`src/rtl/cpu_pkg.sv`:
```
// cpu_pkg
//   Types and constants shared by the front end of the CPU.
//   ADDR_W / INSTR_W : PC / byte-address width and instruction width
//   INSTR_NOP        : value held in an empty instruction slot
//   fetch_entry_t    : one fetched word together with its byte address
package cpu_pkg;

    localparam int ADDR_W  = 32;
    localparam int INSTR_W = 32;

    localparam logic [INSTR_W-1:0] INSTR_NOP = 32'h00000000;

    typedef struct packed {
        logic [ADDR_W-1:0]  pc;
        logic [INSTR_W-1:0] instr;
    } fetch_entry_t;

endpackage

```
`src/rtl/fetch_skid_buf.sv`:
```
// fetch_skid_buf
//   Two-entry in-order buffer between the instruction memory response and
//   the decoder: an output register that drives the consumer plus one skid
//   register that catches a word arriving while the output is held.
// Ports
//   clk, rst   : clock, synchronous active-high reset
//   flush      : discard both entries (beats push)
//   push       : push_data is written this cycle
//   push_data  : {pc, instr} entry being written
//   pop        : consumer takes out_data this cycle (only meaningful with out_valid)
//   out_valid  : out_data holds a valid entry
//   out_data   : oldest entry
//   occ        : number of valid entries (0..2)
module fetch_skid_buf
    import cpu_pkg::*;
(
    input  logic         clk,
    input  logic         rst,
    input  logic         flush,
    input  logic         push,
    input  fetch_entry_t push_data,
    input  logic         pop,
    output logic         out_valid,
    output fetch_entry_t out_data,
    output logic [1:0]   occ
);

    fetch_entry_t out_reg, out_next;
    fetch_entry_t skid_reg, skid_next;
    logic         out_v_reg, out_v_next;
    logic         skid_v_reg, skid_v_next;
    logic         out_free;

    // The output slot can take a new entry if it is empty or being popped.
    assign out_free = !out_v_reg || pop;

    always_comb begin
        out_next    = out_reg;
        skid_next   = skid_reg;
        out_v_next  = out_v_reg;
        skid_v_next = skid_v_reg;

        if (flush) begin
            out_v_next  = 1'b0;
            skid_v_next = 1'b0;
        end else if (out_free) begin
            if (skid_v_reg) begin
                // Skid is older than any incoming word, so it refills the
                // output first and the new word (if any) takes its place.
                out_next    = skid_reg;
                out_v_next  = 1'b1;
                skid_v_next = push;
                if (push) begin
                    skid_next = push_data;
                end
            end else begin
                out_v_next = push;
                if (push) begin
                    out_next = push_data;
                end
            end
        end else if (push) begin
            // Output is held; the issue logic guarantees the skid is empty here.
            skid_next   = push_data;
            skid_v_next = 1'b1;
        end
    end

    always_ff @(posedge clk) begin
        if (rst) begin
            out_reg    <= '0;
            skid_reg   <= '0;
            out_v_reg  <= 1'b0;
            skid_v_reg <= 1'b0;
        end else begin
            out_reg    <= out_next;
            skid_reg   <= skid_next;
            out_v_reg  <= out_v_next;
            skid_v_reg <= skid_v_next;
        end
    end

    assign out_valid = out_v_reg;
    assign out_data  = out_reg;
    assign occ       = {1'b0, out_v_reg} + {1'b0, skid_v_reg};

endmodule

```
`src/rtl/fetch_unit.sv`:
```
// fetch_unit
//   Instruction-fetch stage in front of a 1-cycle registered instruction
//   memory. Owns the PC, tracks the word in flight, buffers up to two
//   fetched words and hands {pc, instr} to the decoder over valid/ready.
//   Widths come from cpu_pkg (ADDR_W, INSTR_W).
// Parameters
//   RESET_PC    : PC loaded on reset
//   IMEM_BYTES  : memory size; fetching from pc > IMEM_BYTES-4 faults
// Ports
//   clk, rst        : clock, synchronous active-high reset
//   imem_addr       : byte address to memory (= current PC)
//   imem_instr      : memory data, valid the cycle after imem_addr was sampled
//   redirect_valid  : branch/jump taken; redirect_pc is the target
//   redirect_pc     : redirect target byte address
//   if_valid        : if_instr / if_pc / if_pc_plus4 hold a fetched word
//   if_ready        : decoder accepts this cycle
//   if_instr        : fetched instruction
//   if_pc           : byte address of if_instr
//   if_pc_plus4     : if_pc + 4 (zero while if_valid is low)
//   fetch_fault     : sticky misaligned / out-of-range fault; halts fetch
module fetch_unit
    import cpu_pkg::*;
#(
    parameter logic [ADDR_W-1:0] RESET_PC   = '0,
    parameter int                IMEM_BYTES = 128
) (
    input  logic               clk,
    input  logic               rst,
    output logic [ADDR_W-1:0]  imem_addr,
    input  logic [INSTR_W-1:0] imem_instr,
    input  logic               redirect_valid,
    input  logic [ADDR_W-1:0]  redirect_pc,
    output logic               if_valid,
    input  logic               if_ready,
    output logic [INSTR_W-1:0] if_instr,
    output logic [ADDR_W-1:0]  if_pc,
    output logic [ADDR_W-1:0]  if_pc_plus4,
    output logic               fetch_fault
);

    localparam logic [ADDR_W-1:0] PC_LIMIT = ADDR_W'(IMEM_BYTES - 4);

    logic [ADDR_W-1:0] pc_reg, pc_next;
    logic [ADDR_W-1:0] resp_pc_reg, resp_pc_next;
    logic              resp_v_reg, resp_v_next;
    logic              fault_reg, fault_next;

    logic              pop;
    logic              can_issue;
    logic              range_fault;
    logic              align_fault;
    logic              issue;
    logic [1:0]        buf_occ;
    logic [1:0]        occ_total;
    logic [1:0]        occ_after_pop;

    logic              buf_valid;
    fetch_entry_t      buf_data;
    fetch_entry_t      resp_entry;

    assign pop = buf_valid && if_ready;

    // Buffered words plus the word in flight never exceed two, so a 2-bit
    // count is enough. Issue only if the landing word will have a slot.
    assign occ_total     = buf_occ + {1'b0, resp_v_reg};
    assign occ_after_pop = occ_total - {1'b0, pop};

    assign can_issue   = !redirect_valid && !fault_reg && (occ_after_pop < 2'd2);
    assign range_fault = can_issue && (pc_reg > PC_LIMIT);
    assign issue       = can_issue && !range_fault;
    assign align_fault = redirect_valid && (redirect_pc[1:0] != 2'b00);

    always_comb begin
        pc_next      = pc_reg;
        resp_v_next  = 1'b0;
        resp_pc_next = resp_pc_reg;
        fault_next   = fault_reg | align_fault | range_fault;

        if (redirect_valid) begin
            // The word in flight is dropped by leaving resp_v low.
            pc_next = redirect_pc;
        end else if (issue) begin
            pc_next      = pc_reg + ADDR_W'(4);
            resp_v_next  = 1'b1;
            resp_pc_next = pc_reg;
        end
    end

    always_ff @(posedge clk) begin
        if (rst) begin
            pc_reg      <= RESET_PC;
            resp_pc_reg <= '0;
            resp_v_reg  <= 1'b0;
            fault_reg   <= 1'b0;
        end else begin
            pc_reg      <= pc_next;
            resp_pc_reg <= resp_pc_next;
            resp_v_reg  <= resp_v_next;
            fault_reg   <= fault_next;
        end
    end

    assign resp_entry = '{pc: resp_pc_reg, instr: imem_instr};

    // A redirect flushes the buffer, which also discards a word landing
    // in the same cycle.
    fetch_skid_buf u_skid_buf (
        .clk       (clk),
        .rst       (rst),
        .flush     (redirect_valid),
        .push      (resp_v_reg),
        .push_data (resp_entry),
        .pop       (pop),
        .out_valid (buf_valid),
        .out_data  (buf_data),
        .occ       (buf_occ)
    );

    assign imem_addr   = pc_reg;
    assign if_valid    = buf_valid;
    assign if_instr    = buf_data.instr;
    assign if_pc       = buf_data.pc;
    assign if_pc_plus4 = buf_valid ? (buf_data.pc + ADDR_W'(4)) : '0;
    assign fetch_fault = fault_reg;

endmodule

```
`config.mk`:
```
export PLATFORM = ihp-sg13g2
export DESIGN_NAME = fetch_unit
export DESIGN_NICKNAME = d
export VERILOG_FILES = /design/src/rtl/cpu_pkg.sv /design/src/rtl/fetch_skid_buf.sv /design/src/rtl/fetch_unit.sv
export SDC_FILE = /design/constraint.sdc
export NUM_CORES = 1
export LEC_CHECK = 0
export BUFFER_PORTS_ARGS = -buffer_cell sg13g2_buf_2
export CAP_MARGIN = 10
export CORE_UTILIZATION = 56
export CTS_CLUSTER_SIZE = 6
export DETAILED_ROUTE_END_ITERATION = 7
export PLACE_DENSITY = 0.82
export SYNTH_ARGS = -nofsm -noshare
export SYNTH_HDL_FRONTEND = slang
export SYNTH_SLANG_ARGS = --single-unit
```
`constraint.sdc`:
```
create_clock -name clk -period 1.7 [get_ports clk]
set_input_delay 0.34 -clock clk [delete_from_list [all_inputs] [get_ports clk]]
set_output_delay 0.34 -clock clk [all_outputs]
set_load 0.005 [all_outputs]
```
==> impl_metrics.ini, run 1 <==
[global_routing]
grt_pass1_vias = 8492
grt_pass1_wl_microns = 55070
grt_max_degree = 17
antenna_found_initial = 0
grt_overflow = 0
track_usage_pct = 10.44

[placement]
dp.cells = 1533
portBuffers = 197
post-dp-hpwl_microns = 26930
place_area_sq_um = 20950
gp_congestion = 0.5674

[synthesis]
synth_cells = 1083
synthMuxAreaShare_pct = 0.2088
synth_top_cell_by_area = dfrbpq_1
ys_seq_area_share_pct = 55.26
avgSynthCellArea_sq_um = 16.04
synthTopCellsByArea = dfrbpq_1, nand2_1, a21oi_1, nor2_1, nor2b_1
yosysMostFrequentCell = nand2_1
synth-simple-area-share_pct = 23.87
synth_ff_type = dfrbpq_1
ys_ff_latch = 196
synth_compound_area_share_pct = 13.48
synth_cell_type_count = 32
ys_warn_count = 1
synth_comb_area_leader = simple AND/OR/NAND/NOR gates
synth_common_cells = nand2_1, dfrbpq_1, a21oi_1
synth_top_area_share_pct = 55.26
synth.cell_area_sq_um = 17380
synth_xor_xnor_area_share_pct = 2.255

[clock_tree]
cts_tree = built
cts.hold.buffers_added = 0
cts_buffers = 49
cts-root-buf = buf_8
ctsLongestPathBuffers = 3
path_clk_slew_ns = 0.03
clkSinkCount = 196
htreeDepth = 5
clock_latency_ns = 0.38

[die]
n_tap_cell = 0
die_h_microns = 211.2
rows = 46
core_area_sq_um = 30550
initial_core_util_pct = 56.88
fp.dieArea_sq_um = 44580
die_w_microns = 211.2
ioPinCount = 198

[routing]
wl_metal2_microns = 19740
drtAntennaViolNets = 0
wire_per_inst_microns = 21.95
drc = 0
routed_wl_microns = 35180
vias = 8325
top_layer = Metal4
wl_metal3_microns = 14440
first_iter_violations = 435
vias_per_cell = 5.193
metal4_length_microns = 995
first_pass_iters = 4

[run_status]
status = complete, but fails checks
violations = fanout limit, setup timing

[job]
maxCapViolCount = 0

[cells_and_area]
area_growth_pct = 31.00
layoutNonFillerInstCount = 1603
final_nets = 1669
n_antenna_cell = 0
drive_gt1_share_pct = 18.40
fill_cells = 1415
stdcell_area_sq_um = 22760

[sta]
skew_ns = 0.006629
hold_viol = 0
tightest_slew_ns = 0.3446
min_period_over_period_pct = 115.5
finalMaxSlewViolations = 0
fin_ws_ns = -0.2636
max_freq_ghz = 0.5093
slew-limit-headroom_pct = 86.26
drv_fanout = 1
setup_violations = 23
rsz0062_at_grt = true
min_period_ns = 1.964

[pwr]
p_seq_share_pct = 58.3
swShare_pct = 14.93
p_leak_nw = 612.1
p_int_mw = 9.236
powerDensity_nw_per_um2 = 477.0
clkPwrFrac_pct = 38.7
switchingPower_mw = 1.621
peakVddDrop_mv = 10.25
pwr-share-comb_pct = 3.0

[critical_path]
path_class = reg2out
endpoint_kind = output pin
crit_fanout = 4
cp_data_arrival_time_ns = 1.62
cp-start-kind = flop
cp.required_ns = 1.36

[min_path]
min_path_type = in2reg
==> final cells by class <==
| type | instances | area [sq um] | area share, % |
|---|---|---|---|
| timing repair buffer | 357 | 3141 | 13.80 |
| multi-input combinational | 790 | 7011 | 30.80 |
| clock inverter | 4 | 21.77 | 0.09565 |
| clock buffer | 49 | 1504 | 6.608 |
| inverter | 11 | 61.69 | 0.2710 |
| sequential | 196 | 9602 | 42.18 |
| tie | 196 | 1422 | 6.249 |
==> cell families after synthesis <==
group / Yosys count
compound gates: 245
xor+xnor: 27
buf+inv: 96
flops: 196
mux: 2
other cells: 1
simple gates: 516
==> repair_timing <==
| action | CTS | global route |
|---|---|---|
| endpoints found under the setup margin | 22 | 26 |
| pin swaps | 10 | 10 |
| gates resized for setup | 20 | 13 |
| setup buffers | 9 | 10 |
| gates cloned | 0 | 0 |
==> metal layers <==
| metal | GRT usage (%) | vias to the layer above |
|---|---|---|
| Metal3 | 15.40 | 136 |
| Metal1 | - | 4550 |
| Metal2 | 27.61 | 3639 |
| Metal5 | 0 | - |
| Metal4 | 0.1291 | 0 |
==> metrics by stage <==
step / power (mW) / hold slack (ns) / TNS (ns) / worst slack (ns) / util, %
floorplan: 6.561 / 0.2628 / 0 / 0.2150 / -
global placement: 6.690 / 0.2745 / 0 / 0.05740 / 68.59
detailed placement: 6.697 / 0.2773 / 0 / 0.04178 / 68.59
CTS: 10.89 / 0.1197 / -4.440 / -0.2918 / 74.17
global route: 11.13 / 0.1035 / -7.443 / -0.3980 / 74.52
finish: 10.86 / 0.1428 / -4.604 / -0.2636 / 74.52
==> cell usage in the layout, fill, tap and decap left out, types with 6 or more instances in the layout <==
master    Yosys  layout
nor2_1      110     103
nor4_1        7       6
buf_2        15     207
a21oi_1     144     143
o21ai_1      70      70
nand4_1       8       8
nand2_1     225     220
nor2_2        3      10
nor2b_1      70      70
nand2b_1     10      10
nand3_1      10      10
tiehi         1     196
a21o_1       23      23
buf_1        59     139
and2_1       57      55
buf_8         7      40
inv_1        10      14
buf_16        0      17
dfrbpq_1    196     196
xnor2_1      18      18
xor2_1        9       9
==> power groups by stage <==
stage	clock [mW]	sequential [mW]	combinational, mW
after floorplan	0	6.38	0.185
final	4.20	6.33	0.325
after detailed placement	0	6.38	0.314
after CTS	4.24	6.33	0.317
after global routing	4.44	6.33	0.364
after global placement	0	6.38	0.308
==> worst max-delay path, cell delays in order, from the launching register on <==
cell and delay (ns):
dfrbpq_1 0.18, nand4_1 0.18, buf_1 0.13, nor3_2 0.11
buf_2 0.12, nand3_1 0.12, buf_1 0.11, nor2_2 0.07
xnor2_1 0.10, nor2_1 0.05, buf_2 0.09
==> final timing paths <==
kind / startpoint / cells after the start / slack (ns) / endpoint
worst max-delay path: u_skid_buf.out_data[34] / 10 / -0.26 / if_pc_plus4[15]
worst min-delay path: imem_instr[18] / 3 / 0.14 / u_skid_buf.skid_reg[18]
worst max register to register: imem_addr[22] / 8 / 0.17 / imem_addr[3]
worst min register to register: resp_pc_reg[21] / 1 / 0.28 / resp_pc_reg[21]
No activity file was read; power rests on OpenSTA's default activity.
==> run 2: changes to the inputs <==
--- a/config.mk
+++ b/config.mk
@@ -7,10 +7,11 @@
 export LEC_CHECK = 0
 export BUFFER_PORTS_ARGS = -buffer_cell sg13g2_buf_2
 export CAP_MARGIN = 10
-export CORE_UTILIZATION = 56
+export CORE_UTILIZATION = 57
+export CTS_BUF_LIST = sg13g2_buf_8
 export CTS_CLUSTER_SIZE = 6
 export DETAILED_ROUTE_END_ITERATION = 7
-export PLACE_DENSITY = 0.82
+export PLACE_DENSITY = 0.84
 export SYNTH_ARGS = -nofsm -noshare
 export SYNTH_HDL_FRONTEND = slang
 export SYNTH_SLANG_ARGS = --single-unit
==> impl_metrics.ini, run 2 (same netlist as run 1, synthesis figures left out) <==
[placement]
gp_congestion = 0.5842
post-dp-hpwl_microns = 26930
portBuffers = 197

[cells_and_area]
final_nets = 1664
area_growth_pct = 27.95
final_cell_mix = nand2_1, buf_2, dfrbpq_1, tiehi, buf_1
final_common_cell = nand2_1
drive_gt1_share_pct = 17.58
fill_cells = 1330
n_antenna_cell = 0

[sta]
hold-worst-slack_ns = 0.2031
finalMaxSlewViolations = 0
min_period_over_period_pct = 109.6
hold_viol = 0
tightest_slew_ns = 0.3040
fin_ws_ns = -0.1638
max_freq_ghz = 0.5365
slew-limit-headroom_pct = 87.88
skew_ns = 0.02296
setup_tns_ns = -2.353
min_period_ns = 1.864
drv_fanout = 1
setup_violations = 22
rsz0062_at_grt = true

[critical_path]
path_cells = nand4_1 -> nor4_2 -> buf_1 -> buf_1 -> buf_1 -> buf_1 -> buf_1 -> buf_1 -> buf_1 -> nand2_2 -> a21oi_2 -> buf_2
slowest_delay_ns = 0.18
cp_data_arrival_time_ns = 1.52
cp.required_ns = 1.36
crit_fanout = 2
critPathSlowestCell = dfrbpq_1
endpoint_kind = output pin
crit_top_cell = buf_1
cp-start-kind = flop
path_class = reg2out

[pwr]
swShare_pct = 14.79
switchingPower_mw = 1.485
clkPwrFrac_pct = 33.7
p_leak_nw = 583.4
p_seq_share_pct = 63.1
p_int_mw = 8.554
peakVddDrop_mv = 18.97
pwr-share-comb_pct = 3.3
powerDensity_nw_per_um2 = 451.5

[routing]
wl_metal3_microns = 14920
first_pass_iters = 4
drtAntennaViolNets = 0
wire_per_inst_microns = 21.71
metal4_length_microns = 744
vias = 8454
wl_metal2_microns = 19040
routed_wl_microns = 34700
drc = 0
vias_per_cell = 5.290
first_iter_violations = 354

[clock_tree]
cts_tree = built
cts-root-buf = buf_8
clkSinkCount = 196
htreeDepth = 5
ctsLongestPathBuffers = 3
path_clk_slew_ns = 0.03
clock_latency_ns = 0.32
cts_buffers = 49

[run_status]
status = complete, but fails checks
violations = fanout limit, setup timing

[die]
die_h_microns = 209.6
ioPinCount = 198
n_tap_cell = 0
rows = 45
fp.dieArea_sq_um = 43930
core_area_sq_um = 29640
die_w_microns = 209.6
initial_core_util_pct = 58.63

[global_routing]
grt_overflow = 0
grt_pass1_vias = 8722
antenna_found_initial = 0
track_usage_pct = 10.58
grt_pass1_wl_microns = 55450
grt_max_degree = 17

[min_path]
min_path_type = in2reg

[job]
maxCapViolCount = 0
run 2: cell types whose count changed in the layout (fill, tap and decap cells not counted), sizes merged:
cell | previous run | this run
buf | 406 | 401
run 2: path summary, 6_finish.rpt:
path                                 from                       to  slack (ns)  depth (start not counted)
setup / recovery  u_skid_buf.out_data[37]          if_pc_plus4[10]       -0.16                         12
hold / removal             imem_instr[16]  u_skid_buf.skid_reg[16]        0.20                          3
setup reg to reg            imem_addr[24]           resp_pc_reg[2]        0.19                          8
hold reg to reg           resp_pc_reg[31]          resp_pc_reg[31]        0.28                          1
run 2: metrics by stage:
| step | cell area (sq um) | instances | utilization [%] | worst slack (ns) | power, mW |
|---|---|---|---|---|---|
| 5_1_grt | 22230 | 1598 | 75.02 | -0.2982 | 10.31 |
| 6_report | 22230 | 1598 | 75.02 | -0.1638 | 10.04 |
| 4_1_cts | 22230 | 1598 | 75.00 | -0.1948 | 10.06 |
| 3_5_place_dp | 20840 | 1530 | 70.31 | 0.04640 | 6.699 |
| 3_3_place_gp | 20840 | 1530 | 70.31 | 0.06437 | 6.690 |
| 2_1_floorplan | 18790 | 1278 | - | 0.2150 | 6.561 |
run 2: critical path, delay by kind of cell, from the launching register on:
family	cells	cell delay (ns)
buffers and inverters	8	0.57
AND/OR/NAND/NOR	3	0.39
flip-flops	1	0.18
AO/OA/AOI/OAI	1	0.08
run 2: final cells by class:
type                    instances  area, sq um  share of cell area [%]
tie cells                     196         1422                   6.398
clock buffers                  49         1156                   5.198
repair buffers                352         2970                   13.36
clock inverters                 4        21.77                 0.09793
inverters                      11        63.50                  0.2856
multi-input cells             790         6998                   31.48
flip-flops and latches        196         9602                   43.19
run 2: per-layer routing:
metal	track usage, %	vias up	part of all wire, %
Metal4	0.2802	0	2.1
Metal5	0	-	0
Metal1	-	4534	-
Metal3	16.30	125	43
Metal2	26.93	3795	55
run 2: power groups by stage:
stage               clock network [mW]  logic, mW  registers, mW
CTS                               3.41      0.317           6.33
finish                            3.38      0.326           6.33
global placement                     0      0.309           6.38
global route                      3.61      0.366           6.33
detailed placement                   0      0.315           6.38
floorplan                            0      0.185           6.38
run 2: what timing repair did:
action / CTS / global route
setup buffers: 16 / 1
pin swaps: 11 / 6
resized for setup: 22 / 2
setup endpoints to repair: 20 / 25
hold buffers: 0 / 0
==> run 3: changes to the inputs <==
--- a/config.mk
+++ b/config.mk
@@ -7,11 +7,13 @@
 export LEC_CHECK = 0
 export BUFFER_PORTS_ARGS = -buffer_cell sg13g2_buf_2
 export CAP_MARGIN = 10
+export CORE_MARGIN = 20
 export CORE_UTILIZATION = 57
 export CTS_BUF_LIST = sg13g2_buf_8
 export CTS_CLUSTER_SIZE = 6
 export DETAILED_ROUTE_END_ITERATION = 7
 export PLACE_DENSITY = 0.84
+export SKIP_CTS_REPAIR_TIMING = 1
 export SYNTH_ARGS = -nofsm -noshare
 export SYNTH_HDL_FRONTEND = slang
 export SYNTH_SLANG_ARGS = --single-unit
==> impl_metrics.ini, run 3 (same netlist as run 1, synthesis figures left out) <==
[run_status]
status = complete, but fails checks
violations = fanout limit, setup timing

[sta]
rsz0062_at_grt = true
min_period_over_period_pct = 112.9
fin_ws_ns = -0.2201
tightest_slew_ns = 0.2799
hold_viol = 0
max_freq_ghz = 0.5208
min_period_ns = 1.920
drv_fanout = 1
finalMaxSlewViolations = 0
skew_ns = 0.005181
setup_tns_ns = -2.298
hold-worst-slack_ns = 0.2091
slew-limit-headroom_pct = 88.84
setup_violations = 19

[cells_and_area]
drive_gt1_share_pct = 17.85
n_antenna_cell = 0
layoutNonFillerInstCount = 1591
final_common_cell = nand2_1
fill_cells = 1336
final_nets = 1657
area_growth_pct = 27.62
final_cell_mix = nand2_1, buf_2, dfrbpq_1, tiehi, a21oi_1
stdcell_area_sq_um = 22180

[global_routing]
grt_overflow = 0
antenna_found_initial = 0
grt_max_degree = 17
grt_pass1_vias = 8537
track_usage_pct = 9.939
grt_pass1_wl_microns = 53960

[placement]
portBuffers = 197
gp_congestion = 0.5814
dp.cells = 1527
post-dp-hpwl_microns = 26830
dpl_worst_slack_ns = 0.003874
place_area_sq_um = 20860

[critical_path]
cp-start-kind = flop
endpoint_kind = output pin
crit_fanout = 4
cp.required_ns = 1.36
path_class = reg2out
cp_data_arrival_time_ns = 1.58

[clock_tree]
cts_tree = built
ctsLongestPathBuffers = 3
cts_buffers = 49
htreeDepth = 5
clock_latency_ns = 0.31
cts-root-buf = buf_8
clkSinkCount = 196
path_clk_slew_ns = 0.03

[pwr]
powerDensity_nw_per_um2 = 452.4
switchingPower_mw = 1.478
p_leak_nw = 587.9
peakVddDrop_mv = 10.78
swShare_pct = 14.73
p_int_mw = 8.554
clkPwrFrac_pct = 33.7
p_seq_share_pct = 63.1
pwr-share-comb_pct = 3.2

[min_path]
min_path_type = in2reg

[die]
core_area_sq_um = 29640
die_w_microns = 214.6
die_h_microns = 214.6
ioPinCount = 198
n_tap_cell = 0
fp.dieArea_sq_um = 46050
initial_core_util_pct = 58.63
rows = 45

[routing]
routed_wl_microns = 34410
first_pass_iters = 4
drtAntennaViolNets = 0
vias_per_cell = 5.194
drc = 0
vias = 8263
wire_per_inst_microns = 21.63
first_iter_violations = 340

[job]
maxCapViolCount = 0
[run 3: cell types whose count changed in the layout (fill, tap and decap cells not counted), moves of 2 or more]
cell and change:
buf_1 -15, buf_2 +7, nor3_1 +2, nor3_2 -2
[run 3: path summary, 6_finish.rpt]
check,start,endpoint,slack [ns],cells past startpoint
max,u_skid_buf.out_data[36],if_pc_plus4[29],-0.22,9
max reg2reg,u_skid_buf.skid_v_reg,u_skid_buf.out_data[45],0.22,9
min,imem_instr[30],u_skid_buf.skid_reg[30],0.21,3
min reg2reg,resp_pc_reg[21],resp_pc_reg[21],0.28,1
[run 3: per-stage QoR]
step | power, mW | utilization [%]
5_1_grt | 10.31 | 74.82
2_1_floorplan | 6.561 | -
4_1_cts | 10.06 | 74.35
6_report | 10.03 | 74.82
3_5_place_dp | 6.693 | 70.38
3_3_place_gp | 6.687 | 70.38
[run 3: final cells by class]
class                   instances  area (sq um)  area share (%)
flip-flops and latches        196          9602           43.30
multi-input cells             790          6973           31.44
repair buffers                345          2939           13.25
tie cells                     196          1422           6.415
clock buffers                  49          1156           5.212
inverters                      11         61.69          0.2782
clock inverters                 4         21.77         0.09818
[run 3: power groups by stage]
stage               registers (mW)  clock network (mW)  logic, mW
finish                        6.33                3.38      0.321
global route                  6.33                3.62      0.360
CTS                           6.33                3.42      0.312
detailed placement            6.38                   0      0.309
global placement              6.38                   0      0.305
floorplan                     6.38                   0      0.185
[run 3: critical path: stages (launching register included)]
cell      delay, ns
dfrbpq_1       0.18
nand4_1        0.17
nor4_2         0.19
nand4_1        0.15
buf_4          0.12
buf_1          0.09
nor3_1         0.13
xnor2_1        0.12
nor2_1         0.05
buf_2          0.08
[run 3: layer usage]
layer / vias to the layer above / track usage, % / routed length (microns)
Metal1: 4519 / - / -
Metal2: 3609 / 25.02 / 18710
Metal3: 132 / 15.64 / 14880
Metal4: 3 / 0.1358 / 799
Metal5: - / 0 / 19
